--- config.mk ---
export PLATFORM = ihp-sg13g2
export DESIGN_NAME = fft_output_reorder
export DESIGN_NICKNAME = d
export VERILOG_FILES = /design/src/rtl/fft_pkg.sv /design/src/rtl/bit_reverse_index.sv /design/src/rtl/fft_output_reorder.sv
export SDC_FILE = /design/constraint.sdc
export NUM_CORES = 1
export LEC_CHECK = 0
export BUFFER_PORTS_ARGS = -buffer_cell sg13g2_buf_2
export CORE_MARGIN = 22
export CORE_UTILIZATION = 62
export CTS_BUF_LIST = sg13g2_buf_4 sg13g2_buf_8 sg13g2_buf_16
export CTS_CLUSTER_SIZE = 8
export DETAILED_ROUTE_END_ITERATION = 16
export HOLD_SLACK_MARGIN = 0.12
export PLACE_DENSITY = 0.88
export SYNTH_ARGS = -nofsm -noshare
export SYNTH_HDL_FRONTEND = slang
export SYNTH_SLANG_ARGS = --single-unit
--- constraint.sdc ---
create_clock -name clk -period 3.05 [get_ports clk]
set_clock_uncertainty 0.15 [all_clocks]
set_input_delay 0.61 -clock clk [delete_from_list [all_inputs] [get_ports clk]]
set_output_delay 0.61 -clock clk [all_outputs]
set_load 0.05 [all_outputs]
--- src/rtl/fft_pkg.sv ---
// Shared constants for the FFT datapath.
// Defaults used by the output reorder stage and the input scramble stage.
package fft_pkg;
    localparam int FFT_SAMPLES = 4;
    localparam int FFT_WIDTH   = 2;
endpackage

--- src/rtl/bit_reverse_index.sv ---
// Combinational bit-order reversal of an index.
// Shared by the input scramble and output reorder stages.
module bit_reverse_index #(
    parameter int IDX_W = 2
) (
    input  logic [IDX_W-1:0] idx_in,
    output logic [IDX_W-1:0] idx_out
);
    always_comb begin
        idx_out = '0;
        for (int i = 0; i < IDX_W; i++) begin
            idx_out[i] = idx_in[IDX_W-1-i];
        end
    end
endmodule

--- src/rtl/fft_output_reorder.sv ---
// Ping-pong reorder buffer: writes each bit-reversed FFT frame at its natural bin
// address and streams full banks out in natural bin order.
module fft_output_reorder
    import fft_pkg::*;
#(
    parameter int SAMPLES = FFT_SAMPLES,
    parameter int WIDTH   = FFT_WIDTH,
    localparam int IDX_W  = $clog2(SAMPLES)
) (
    input  logic             clk,
    input  logic             rst_n,
    input  logic             in_valid,
    output logic             in_ready,
    input  logic [WIDTH-1:0] in_data,
    output logic             out_valid,
    input  logic             out_ready,
    output logic [WIDTH-1:0] out_data,
    output logic [IDX_W-1:0] out_index,
    output logic             out_last
);
    localparam logic [IDX_W-1:0] LAST_IDX = IDX_W'(SAMPLES - 1);

    logic             wb_q, wb_d;
    logic             rb_q, rb_d;
    logic [1:0]       full_q, full_d;
    logic [IDX_W-1:0] wc_q, wc_d;
    logic [IDX_W-1:0] rc_q, rc_d;
    logic             out_valid_q, out_valid_d;
    logic [WIDTH-1:0] out_data_q, out_data_d;
    logic [IDX_W-1:0] out_index_q, out_index_d;
    logic             out_last_q, out_last_d;
    logic [WIDTH-1:0] bank_q [2][SAMPLES];
    logic [WIDTH-1:0] bank_d [2][SAMPLES];

    logic [IDX_W-1:0] wr_addr;
    logic             wr_en;
    logic             load;

    bit_reverse_index #(.IDX_W(IDX_W)) u_wr_addr (
        .idx_in  (wc_q),
        .idx_out (wr_addr)
    );

    assign in_ready = rst_n & ~full_q[wb_q];
    assign wr_en    = in_valid & in_ready;
    assign load     = full_q[rb_q] & (~out_valid_q | out_ready);

    // The write bank is never full and the read bank always is, so the two
    // full-flag updates below can never target the same bank.
    always_comb begin
        wb_d        = wb_q;
        rb_d        = rb_q;
        full_d      = full_q;
        wc_d        = wc_q;
        rc_d        = rc_q;
        out_valid_d = out_valid_q;
        out_data_d  = out_data_q;
        out_index_d = out_index_q;
        out_last_d  = out_last_q;
        bank_d      = bank_q;

        if (wr_en) begin
            bank_d[wb_q][wr_addr] = in_data;
            wc_d = wc_q + IDX_W'(1);
            if (wc_q == LAST_IDX) begin
                full_d[wb_q] = 1'b1;
                wb_d         = ~wb_q;
            end
        end

        if (load) begin
            out_data_d  = bank_q[rb_q][rc_q];
            out_index_d = rc_q;
            out_last_d  = (rc_q == LAST_IDX);
            out_valid_d = 1'b1;
            rc_d        = rc_q + IDX_W'(1);
            if (rc_q == LAST_IDX) begin
                full_d[rb_q] = 1'b0;
                rb_d         = ~rb_q;
            end
        end else if (out_valid_q && out_ready) begin
            out_valid_d = 1'b0;
        end
    end

    always_ff @(posedge clk) begin
        if (!rst_n) begin
            wb_q        <= 1'b0;
            rb_q        <= 1'b0;
            full_q      <= 2'b00;
            wc_q        <= '0;
            rc_q        <= '0;
            out_valid_q <= 1'b0;
            out_data_q  <= '0;
            out_index_q <= '0;
            out_last_q  <= 1'b0;
        end else begin
            wb_q        <= wb_d;
            rb_q        <= rb_d;
            full_q      <= full_d;
            wc_q        <= wc_d;
            rc_q        <= rc_d;
            out_valid_q <= out_valid_d;
            out_data_q  <= out_data_d;
            out_index_q <= out_index_d;
            out_last_q  <= out_last_d;
        end
    end

    // Sample storage carries no reset; only the flags decide what is readable.
    always_ff @(posedge clk) begin
        bank_q <= bank_d;
    end

    assign out_valid = out_valid_q;
    assign out_data  = out_data_q;
    assign out_index = out_index_q;
    assign out_last  = out_last_q;
endmodule

# --- Word level (Yosys, flattened, before mapping) ---
# Cells that the tools add are included.
classes:
  addsub: 2
  order_cmp: 10
  n_eq_ne: 2
  muxes: 25
  n_bitwise: 15
  n_reduce_logical: 8
ops:
  columns: ["operator", "n"]
  rows:
  - ["8-bit two-way mux", 4]
  - ["16-bit bitwise mux", 1]
  - ["2-bit two-way mux", 7]
  - ["8-bit demux with 1-bit select", 1]
  - ["1-bit two-way mux", 8]
  - ["3-bit greater-or-equal comparator, second input constant", 2]
  - ["2-bit NOT with 3-bit output", 2]
  - ["1-bit logical AND", 5]
  - ["2-bit by 1-bit adder with 2-bit output, second input constant", 2]
  - ["2-bit binary-select mux with 2-bit select", 1]
  - ["2-bit demux with 2-bit select", 1]
  - ["2-bit equality test, second input constant", 2]
  - ["2-bit greater-or-equal comparator, second input constant", 2]
  - ["1-bit by 2-bit < comparator with 1-bit output, second input constant", 2]
  - ["1-bit NOT", 4]
  - ["1-bit NOT with 2-bit output", 2]
  - ["2-bit AND reduction", 2]
  - ["1-bit AND", 3]
  - ["3-bit by 1-bit < comparator with 1-bit output, second input constant", 1]
  - ["2-bit AND", 1]
  - ["1-bit demux with 1-bit select", 2]
  - ["1-bit greater-or-equal comparator, second input constant", 2]
  - ["2-bit by 1-bit < comparator with 1-bit output, second input constant", 1]
  - ["2-bit NOT", 1]
  - ["3 further kinds", 3]
totals:
  regBits: 30
  inputBits: 6
  output_inout_bits: 7

# --- Logic depth before layout (Yosys ltp) ---
# Gate-level depths: netlist of the first run.
logic_depth:
  ltp_word: 10
  depth_mapped: 5

# --- Cells and area by module ---
# A second synthesis of the first run with hierarchy kept.
hier_totals:
  hier_cells: 122
  hier_area_um2: 2652.7
by_module_without_submodules:
  columns: ["module", "instances", "cells_per_inst", "area_each_um2"]
  rows:
  - ["fft_output_reorder", 1, 120, 2638.1]
  - ["bit_reverse_index", 1, 2, 14.5]

# --- Worst setup path before layout of the first run ---
# OpenSTA, ideal clock, no wires.
synth_timing:
  kind: "input-to-output"
  start: "input rst_n"
  end: "output in_ready"
  arrival_time_ns: 1.092
  t_required_ns: 2.290
  path_slack_ns: 1.198
  path_stages: 3
  path_buffers: 1
  cell_sequence: "inv_2 -> buf_2 -> nor2_1"
synth_via:
  elab_chain_cells: 1
synth_rtl:
  columns: ["element", "line", "source"]
  rows:
  - ["from (decl)", "fft_output_reorder.sv:11", "input logic rst_n,"]
  - ["1-bit AND", "fft_output_reorder.sv:44", "assign in_ready = rst_n & ~full_q[wb_q];"]
  - ["to (decl)", "fft_output_reorder.sv:13", "output logic in_ready,"]
# Every way passes these cells.

# --- Final worst setup path of the first run ---
# Same ends and word-level chain as after synthesis.

==> results of run 1 <==
[sequential cells by signal (all words and copies together) (netlist names)]
name / flops
bank_q: 16
full_q: 2
out_data: 2
out_index: 2
out_last: 1
out_valid: 1
rb_q: 1
rc_q: 2
wb_q: 1
wc_q: 2
[cell usage in the layout, fill, tap and decap left out, types with 2 or more instances in the layout]
cell / n
nor3_1: 4
nand2_1: 2
nor4_2: 2
dfrbpq_1: 30
inv_1: 7
mux2_1: 19
xor2_1: 2
buf_2: 12
nor2_1: 13
xnor2_1: 4
mux4_1: 4
buf_4: 9
nand3_1: 6
a21oi_1: 6
nand2_2: 2
tiehi: 30
[power groups by stage]
| stage | clock (mW) | combinational [mW] | sequential, mW |
|---|---|---|---|
| final | 0.202 | 0.0543 | 0.580 |
| after global routing | 0.223 | 0.0588 | 0.581 |
| after CTS | 0.206 | 0.0538 | 0.580 |
| after detailed placement | 0 | 0.0532 | 0.586 |
| after global placement | 0 | 0.0518 | 0.584 |
| after floorplan | 0 | 0.0427 | 0.581 |
[kinds of logic (layout without fill, tap and decap cells)]
logic type,count (synthesis),in the layout,synth area share (%)
AOI/OAI and AO/OA,8,8,2.98
xor gates and xnor gates,6,6,3.33
buffers and inverters,9,30,4.30
DFF,30,30,56.2
muxes,24,24,19.8
other,1,30,0.277
and+or+nand+nor,35,35,13.2
[routing by layer]
metal / wire (um) / GRT usage, %
Metal2: 2130 / 13.6
Metal3: 1520 / 6.69
Metal4: 144 / 0
Metal5: 0 / 0
[cell type report]
type                            instances  area [um^2]  share of cell area (%)
Clock inverter                          2         10.9                   0.362
Inverter                                6         34.5                    1.15
Clock buffer                            9          131                    4.35
Multi-Input combinational cell         73         1030                    34.2
Sequential cell                        30         1470                    48.9
Timing Repair Buffer                   13          116                    3.86
Tie cell                               30          218                    7.24
[stage by stage]
step | hold slack, ps | worst slack, ps | total power [mW]
6_report | 141 | 1300 | 0.836
3_5_place_dp | 134 | 1310 | 0.639
4_1_cts | 144 | 1310 | 0.839
5_1_grt | 164 | 1280 | 0.863
2_1_floorplan | 149 | 1200 | 0.624
3_3_place_gp | 127 | 1320 | 0.636
[worst min-delay path by stage]
| stage | from | end | cells after the start |
|---|---|---|---|
| after floorplan | bank_q[2]$_DFFE_PP_ | bank_q[2]$_DFFE_PP_ | 1 |
| after global placement | out_data[0]$_SDFFE_PN0P_ | out_data[0]$_SDFFE_PN0P_ | 2 |
| after detailed placement | out_data[0]$_SDFFE_PN0P_ | out_data[0]$_SDFFE_PN0P_ | 2 |
| after CTS | out_data[0]$_SDFFE_PN0P_ | out_data[0]$_SDFFE_PN0P_ | 2 |
| after global routing | out_data[1]$_SDFFE_PN0P_ | out_data[1]$_SDFFE_PN0P_ | 2 |
| final | out_data[0]$_SDFFE_PN0P_ | out_data[0]$_SDFFE_PN0P_ | 2 |
[cell usage after synthesis, types with 2 or more instances]
cell type,count,area [um^2]
xor2_1,2,29.0
a21oi_1,6,54.4
xnor2_1,4,58.1
inv_1,5,27.2
nor2_1,13,94.3
mux2_1,19,345
nor4_2,2,43.5
mux4_1,4,152
nand2_2,2,21.8
nand3_1,6,54.4
nor3_1,4,36.3
dfrbpq_1,30,1470
nand2_1,2,14.5
[critical path: cells and delay by family]
family	cells	cell delay, ps
buffers and inverters	3	310
and+or+nand+nor	1	70
==> results.md, run 1 <==
* Crit. End Element: output pin
* Setup violators final at 0
* GRT Util Overall at 4.84%
* Crit-path max FO at 8
* R2R Path End: rb_q$_SDFFE_PN0P_
* I/O pin count at 13
* GRT Residual Overflow at 0
* Max-fanout violation count at 0
* Total CTS buffers at 9
* Final core occ at 72.2%
* Crit start category: input pin
* # rows at 17
* Final net count at 169
* Fin crit share at 57.3%
* PortBufs at 12
* Post-Place Cells at 152
* Setup CP Type: input pin to output pin
* Slew @ Worst Pin at 263 ps
* Status: completed
* #FFs+latches synth at 30
* HP Class: flop to flop
* Clock power frac at 24.2%
* Slowest-stage cell, CP: buf_2
* H-tree levels at 3
* Vias per Instance at 5.85
* Pleak at 91.3 nW
* Finished Layout Cells at 163
* Die W at 109 um
* WP data required at 2290 ps
* Initial Util at 62.8%
* Worst R2R Start: rb_q$_SDFFE_PN0P_
* Distinct cells, synth at 27
* CP arrival at 990 ps
* Core Area at 4160 um^2
* DP HPWL at 2860 um
* Well Taps at 0
* Routability congestion estimate at 0.492
* Global-route wire length before repair at 6100 um
* Final setup TNS at 0 ps
* Critical Path Start: rst_n
* Die Y at 109 um
* Flop-to-flop setup slack at 1820 ps
* Switching power at 0.127 mW
* CP Cell Sequence: buf_2, inv_2, nor2_1, buf_2
* Average size of a mapped cell at 23.2 um^2
* Antenna violations before repair at 0
* Area Growth Syn to Fin at 14.9%
* Unrepaired setup endpoints after global routing: false
* Internal power at 0.709 mW
* Postcts setup bufs at 0
* Vias at 953
* Worst Setup EP: in_ready
* CTS tree: done
* # DRC at 0
* CTS Root Cell: buf_4
* Final WL at 3800 um
* Synthesized netlist cell count at 113
* Post-synth top flop: dfrbpq_1
* Worst IR Drop VDD at 0.00143 V
* Die area at 11900 um^2
* Min Tclk post-route at 1750 ps
* Design area at 3010 um^2
* Post-cts sizing count at 0
* Pwr Density at 278 nW/um^2
* First-pass DRT Iterations at 4
* Clock slew at reported path FFs at 30 ps
* Clock latency on the worst-skew pair at 210 ps
* Maxcap violations at 0
* Critical path's largest stage delay at 150 ps
* Fin. max-slew vios at 0
* Largest net degree at the start of global routing at 9
* Sequential area share after synthesis at 56.2%
* Netlist Area Pre-Place at 2620 um^2
* 1st-iter DRT viols at 94
* Routed length per placed instance at 23.3 um
* Number of global-route vias before repair at 938
* Fmax at 0.572 GHz
* Switching share of power at 15.2%
* Final Hold Vio Count at 0
* Reg power frac at 69.3%
* Antenna Nets Post-Route at 0
* Rel. slew slack at 89.5%
* Warnings from Yosys at 1
* Layout cell share with drive strength beyond 1 at 18.4%
* Placed cell area at 2860 um^2
* Number of diodes at 0
* Combinational share of power at 6.5%
* CTS max path bufs at 2
* # clock sinks at 30
* Post-CTS Hold Buffers at 0
* Worst r2r path cells at 4
* Critical Path Most Common Cell: buf_2
* FILL cells at 168
No activity file was read; power rests on OpenSTA's default activity.
==> inputs of run 2 (changes only) <==
Settings changed: ABC_AREA from default to 1, CORE_UTILIZATION 62 to 52, PLACE_DENSITY 0.88 to 0.78.
Clock period 3.05 ns to 1.4 ns, I/O delays scaled along.
==> run 2 against run 1 <==
First-iteration DRC count down 11%. Power up 110%. Critical path depth up 2. Hold slack better by 1.1 ps. Clock-buffer cell count unchanged.
==> results.md, run 2 <==
* Worst hold slack at 142 ps
* Global-route wire length before repair at 7090 um
* Total CTS buffers at 9
* Pleak at 116 nW
* Number of diodes at 0
* Antenna violations before repair at 0
* Top post-synthesis cells by area: dfrbpq_1 56%, nand2_1 11%, o21ai_1 6.6%
* Hold Crit Depth at 2
* Worst r2r path cells at 6
* Status: completed
* Netlist Area Pre-Place at 2600 um^2
* Min Tclk post-route at 1230 ps
* Critical path's largest stage delay at 200 ps
* Sequential area share after synthesis at 56.5%
* DP HPWL at 3400 um
* 1st-iter DRT viols at 84
* Finished Layout Cells at 227
* Initial Util at 54.2%
* Cell with the most instances after synthesis: nand2_1
* CP Cell Sequence: inv_1, nor2_2, nor3_2, buf_1, nand3_1, o21ai_1
* GRT Util Overall at 5.12%
* PortBufs at 12
* Crit start category: flop
* Final setup TNS at 0 ps
* Largest net degree at the start of global routing at 9
* Commonest non-fill, non-tap cells in the layout: 40 x nand2_1, 30 x dfrbpq_1, 30 x tiehi, 19 x o21ai_1, 17 x inv_1
* Average size of a mapped cell at 15.3 um^2
* Min setup slack post-route at 175 ps
* Maxcap violations at 0
* GRT Residual Overflow at 0
* Slowest-stage cell, CP: nand3_1
* Unrepaired setup endpoints after global routing: false
* # rows at 18
* Worst IR Drop VDD at 0.00425 V
* Die W at 115 um
* Largest Register: bank_q
* First-pass DRT Iterations at 4
* Clock latency on the worst-skew pair at 220 ps
* WP data required at 1330 ps
* Well Taps at 0
* Distinct cells, synth at 18
* Crit path max-delay family: simple AND/OR/NAND/NOR gates
* Fin crit share at 87.5%
* Tot Pwr at 1.75 mW
* Fin. max-slew vios at 0
* # DRC at 0
* Post-Place Cells at 216
* Rel. slew slack at 89.0%
* Max-fanout violation count at 0
* Post-cts sizing count at 0
* WP buf/inv at 2
* Commonest non-fill, non-tap cell in the layout: nand2_1
* Post-CTS Hold Buffers at 0
* CTS tree: done
* Die area at 13200 um^2
* Max reg flops at 16
* I/O pin count at 13
* Final Hold Vio Count at 0
* Vias per Instance at 5.44
* Routed length per placed instance at 18.7 um
* CTS Root Cell: buf_4
* Final net count at 233
* Synth top area share at 56.5%
* Routability congestion estimate at 0.474
* Crit-path max FO at 6
* FILL cells at 264
* Post-synth top flop: dfrbpq_1
* # clock sinks at 30
* H-tree levels at 3
* Pwr Density at 566 nW/um^2
* Final WL at 4250 um
* Most instantiated cells after synthesis: 40 x nand2_1, 30 x dfrbpq_1, 19 x o21ai_1
* Clock slew at reported path FFs at 30 ps
* HP Class: flop to flop
* Number of global-route vias before repair at 1235
* Postcts setup bufs at 0
* Warnings from Yosys at 1
* #FFs+latches synth at 30
* Area Growth Syn to Fin at 18.8%
* CTS max path bufs at 2
* Area leader, netlist: dfrbpq_1
* Fmax at 0.816 GHz
* CP arrival at 1150 ps
* Core Area at 4800 um^2
* Dpl ws at 86.6 ps
* Crit. End Element: flop
* Antenna Nets Post-Route at 0
* Setup CP Type: flop to flop
* Layout cell share with drive strength beyond 1 at 11.9%
* Synthesized netlist cell count at 170
* Levels on crit path at 6
* Setup violators final at 0
* Die Y at 115 um
* Vias at 1234
* Slew @ Worst Pin at 275 ps
## run 2: cell families (layout without fill, tap and decap cells)
kind of cell           Yosys count  in the layout  synth area share (%)
AOI/OAI and AO/OA               30             30                  10.5
buffers and inverters           17             45                  3.97
DFF                             30             30                  56.5
other                            1             30                 0.279
and+or+nand+nor                 92             92                  28.8
## run 2: where the power goes
group	switching [mW]	internal (mW)
Clock	0.194	0.238
Sequential	0.0159	1.21
Combinational	0.0530	0.0329
Total	0.263	1.49
## run 2: area by class of cell
type                            instances  area, um^2  area share [%]
Timing Repair Buffer                   18         152            4.93
Sequential cell                        30        1470            47.5
Multi-Input combinational cell        122        1020            33.0
Clock inverter                          2        10.9           0.352
Inverter                               16        88.9            2.88
Tie cell                               30         218            7.04
Clock buffer                            9         131            4.23
## run 2: metrics by stage
| step | utilization, % | instance area (um^2) |
|---|---|---|
| 2_1_floorplan | - | 2810 |
| 3_3_place_gp | 61.5 | 2950 |
| 3_5_place_dp | 61.5 | 2950 |
| 4_1_cts | 64.4 | 3090 |
| 5_1_grt | 64.4 | 3090 |
| 6_report | 64.4 | 3090 |
## run 2: layer usage
layer   vias to the layer above  GRT usage [%]  wire length, um
Metal3                       27           7.35             1800
Metal1                      662              -                -
Metal4                        0              0              143
Metal5                        -              0                0
Metal2                      545           14.0             2310
## run 2: worst paths after layout
kind,slack (ps),end,from
setup / recovery,170,bank_q[13]$_DFFE_PP_,full_q[0]$_SDFF_PN0_
hold / removal,140,bank_q[15]$_DFFE_PP_,bank_q[15]$_DFFE_PP_
setup reg to reg,170,bank_q[13]$_DFFE_PP_,full_q[0]$_SDFF_PN0_
hold reg to reg,140,bank_q[15]$_DFFE_PP_,bank_q[15]$_DFFE_PP_
## run 2: worst reg2reg max path, stage by stage (launching register included)
cell and delay (ps):
dfrbpq_1 180, inv_1 60, nor2_2 50, nor3_2 150, buf_1 160, nand3_1 200
o21ai_1 130
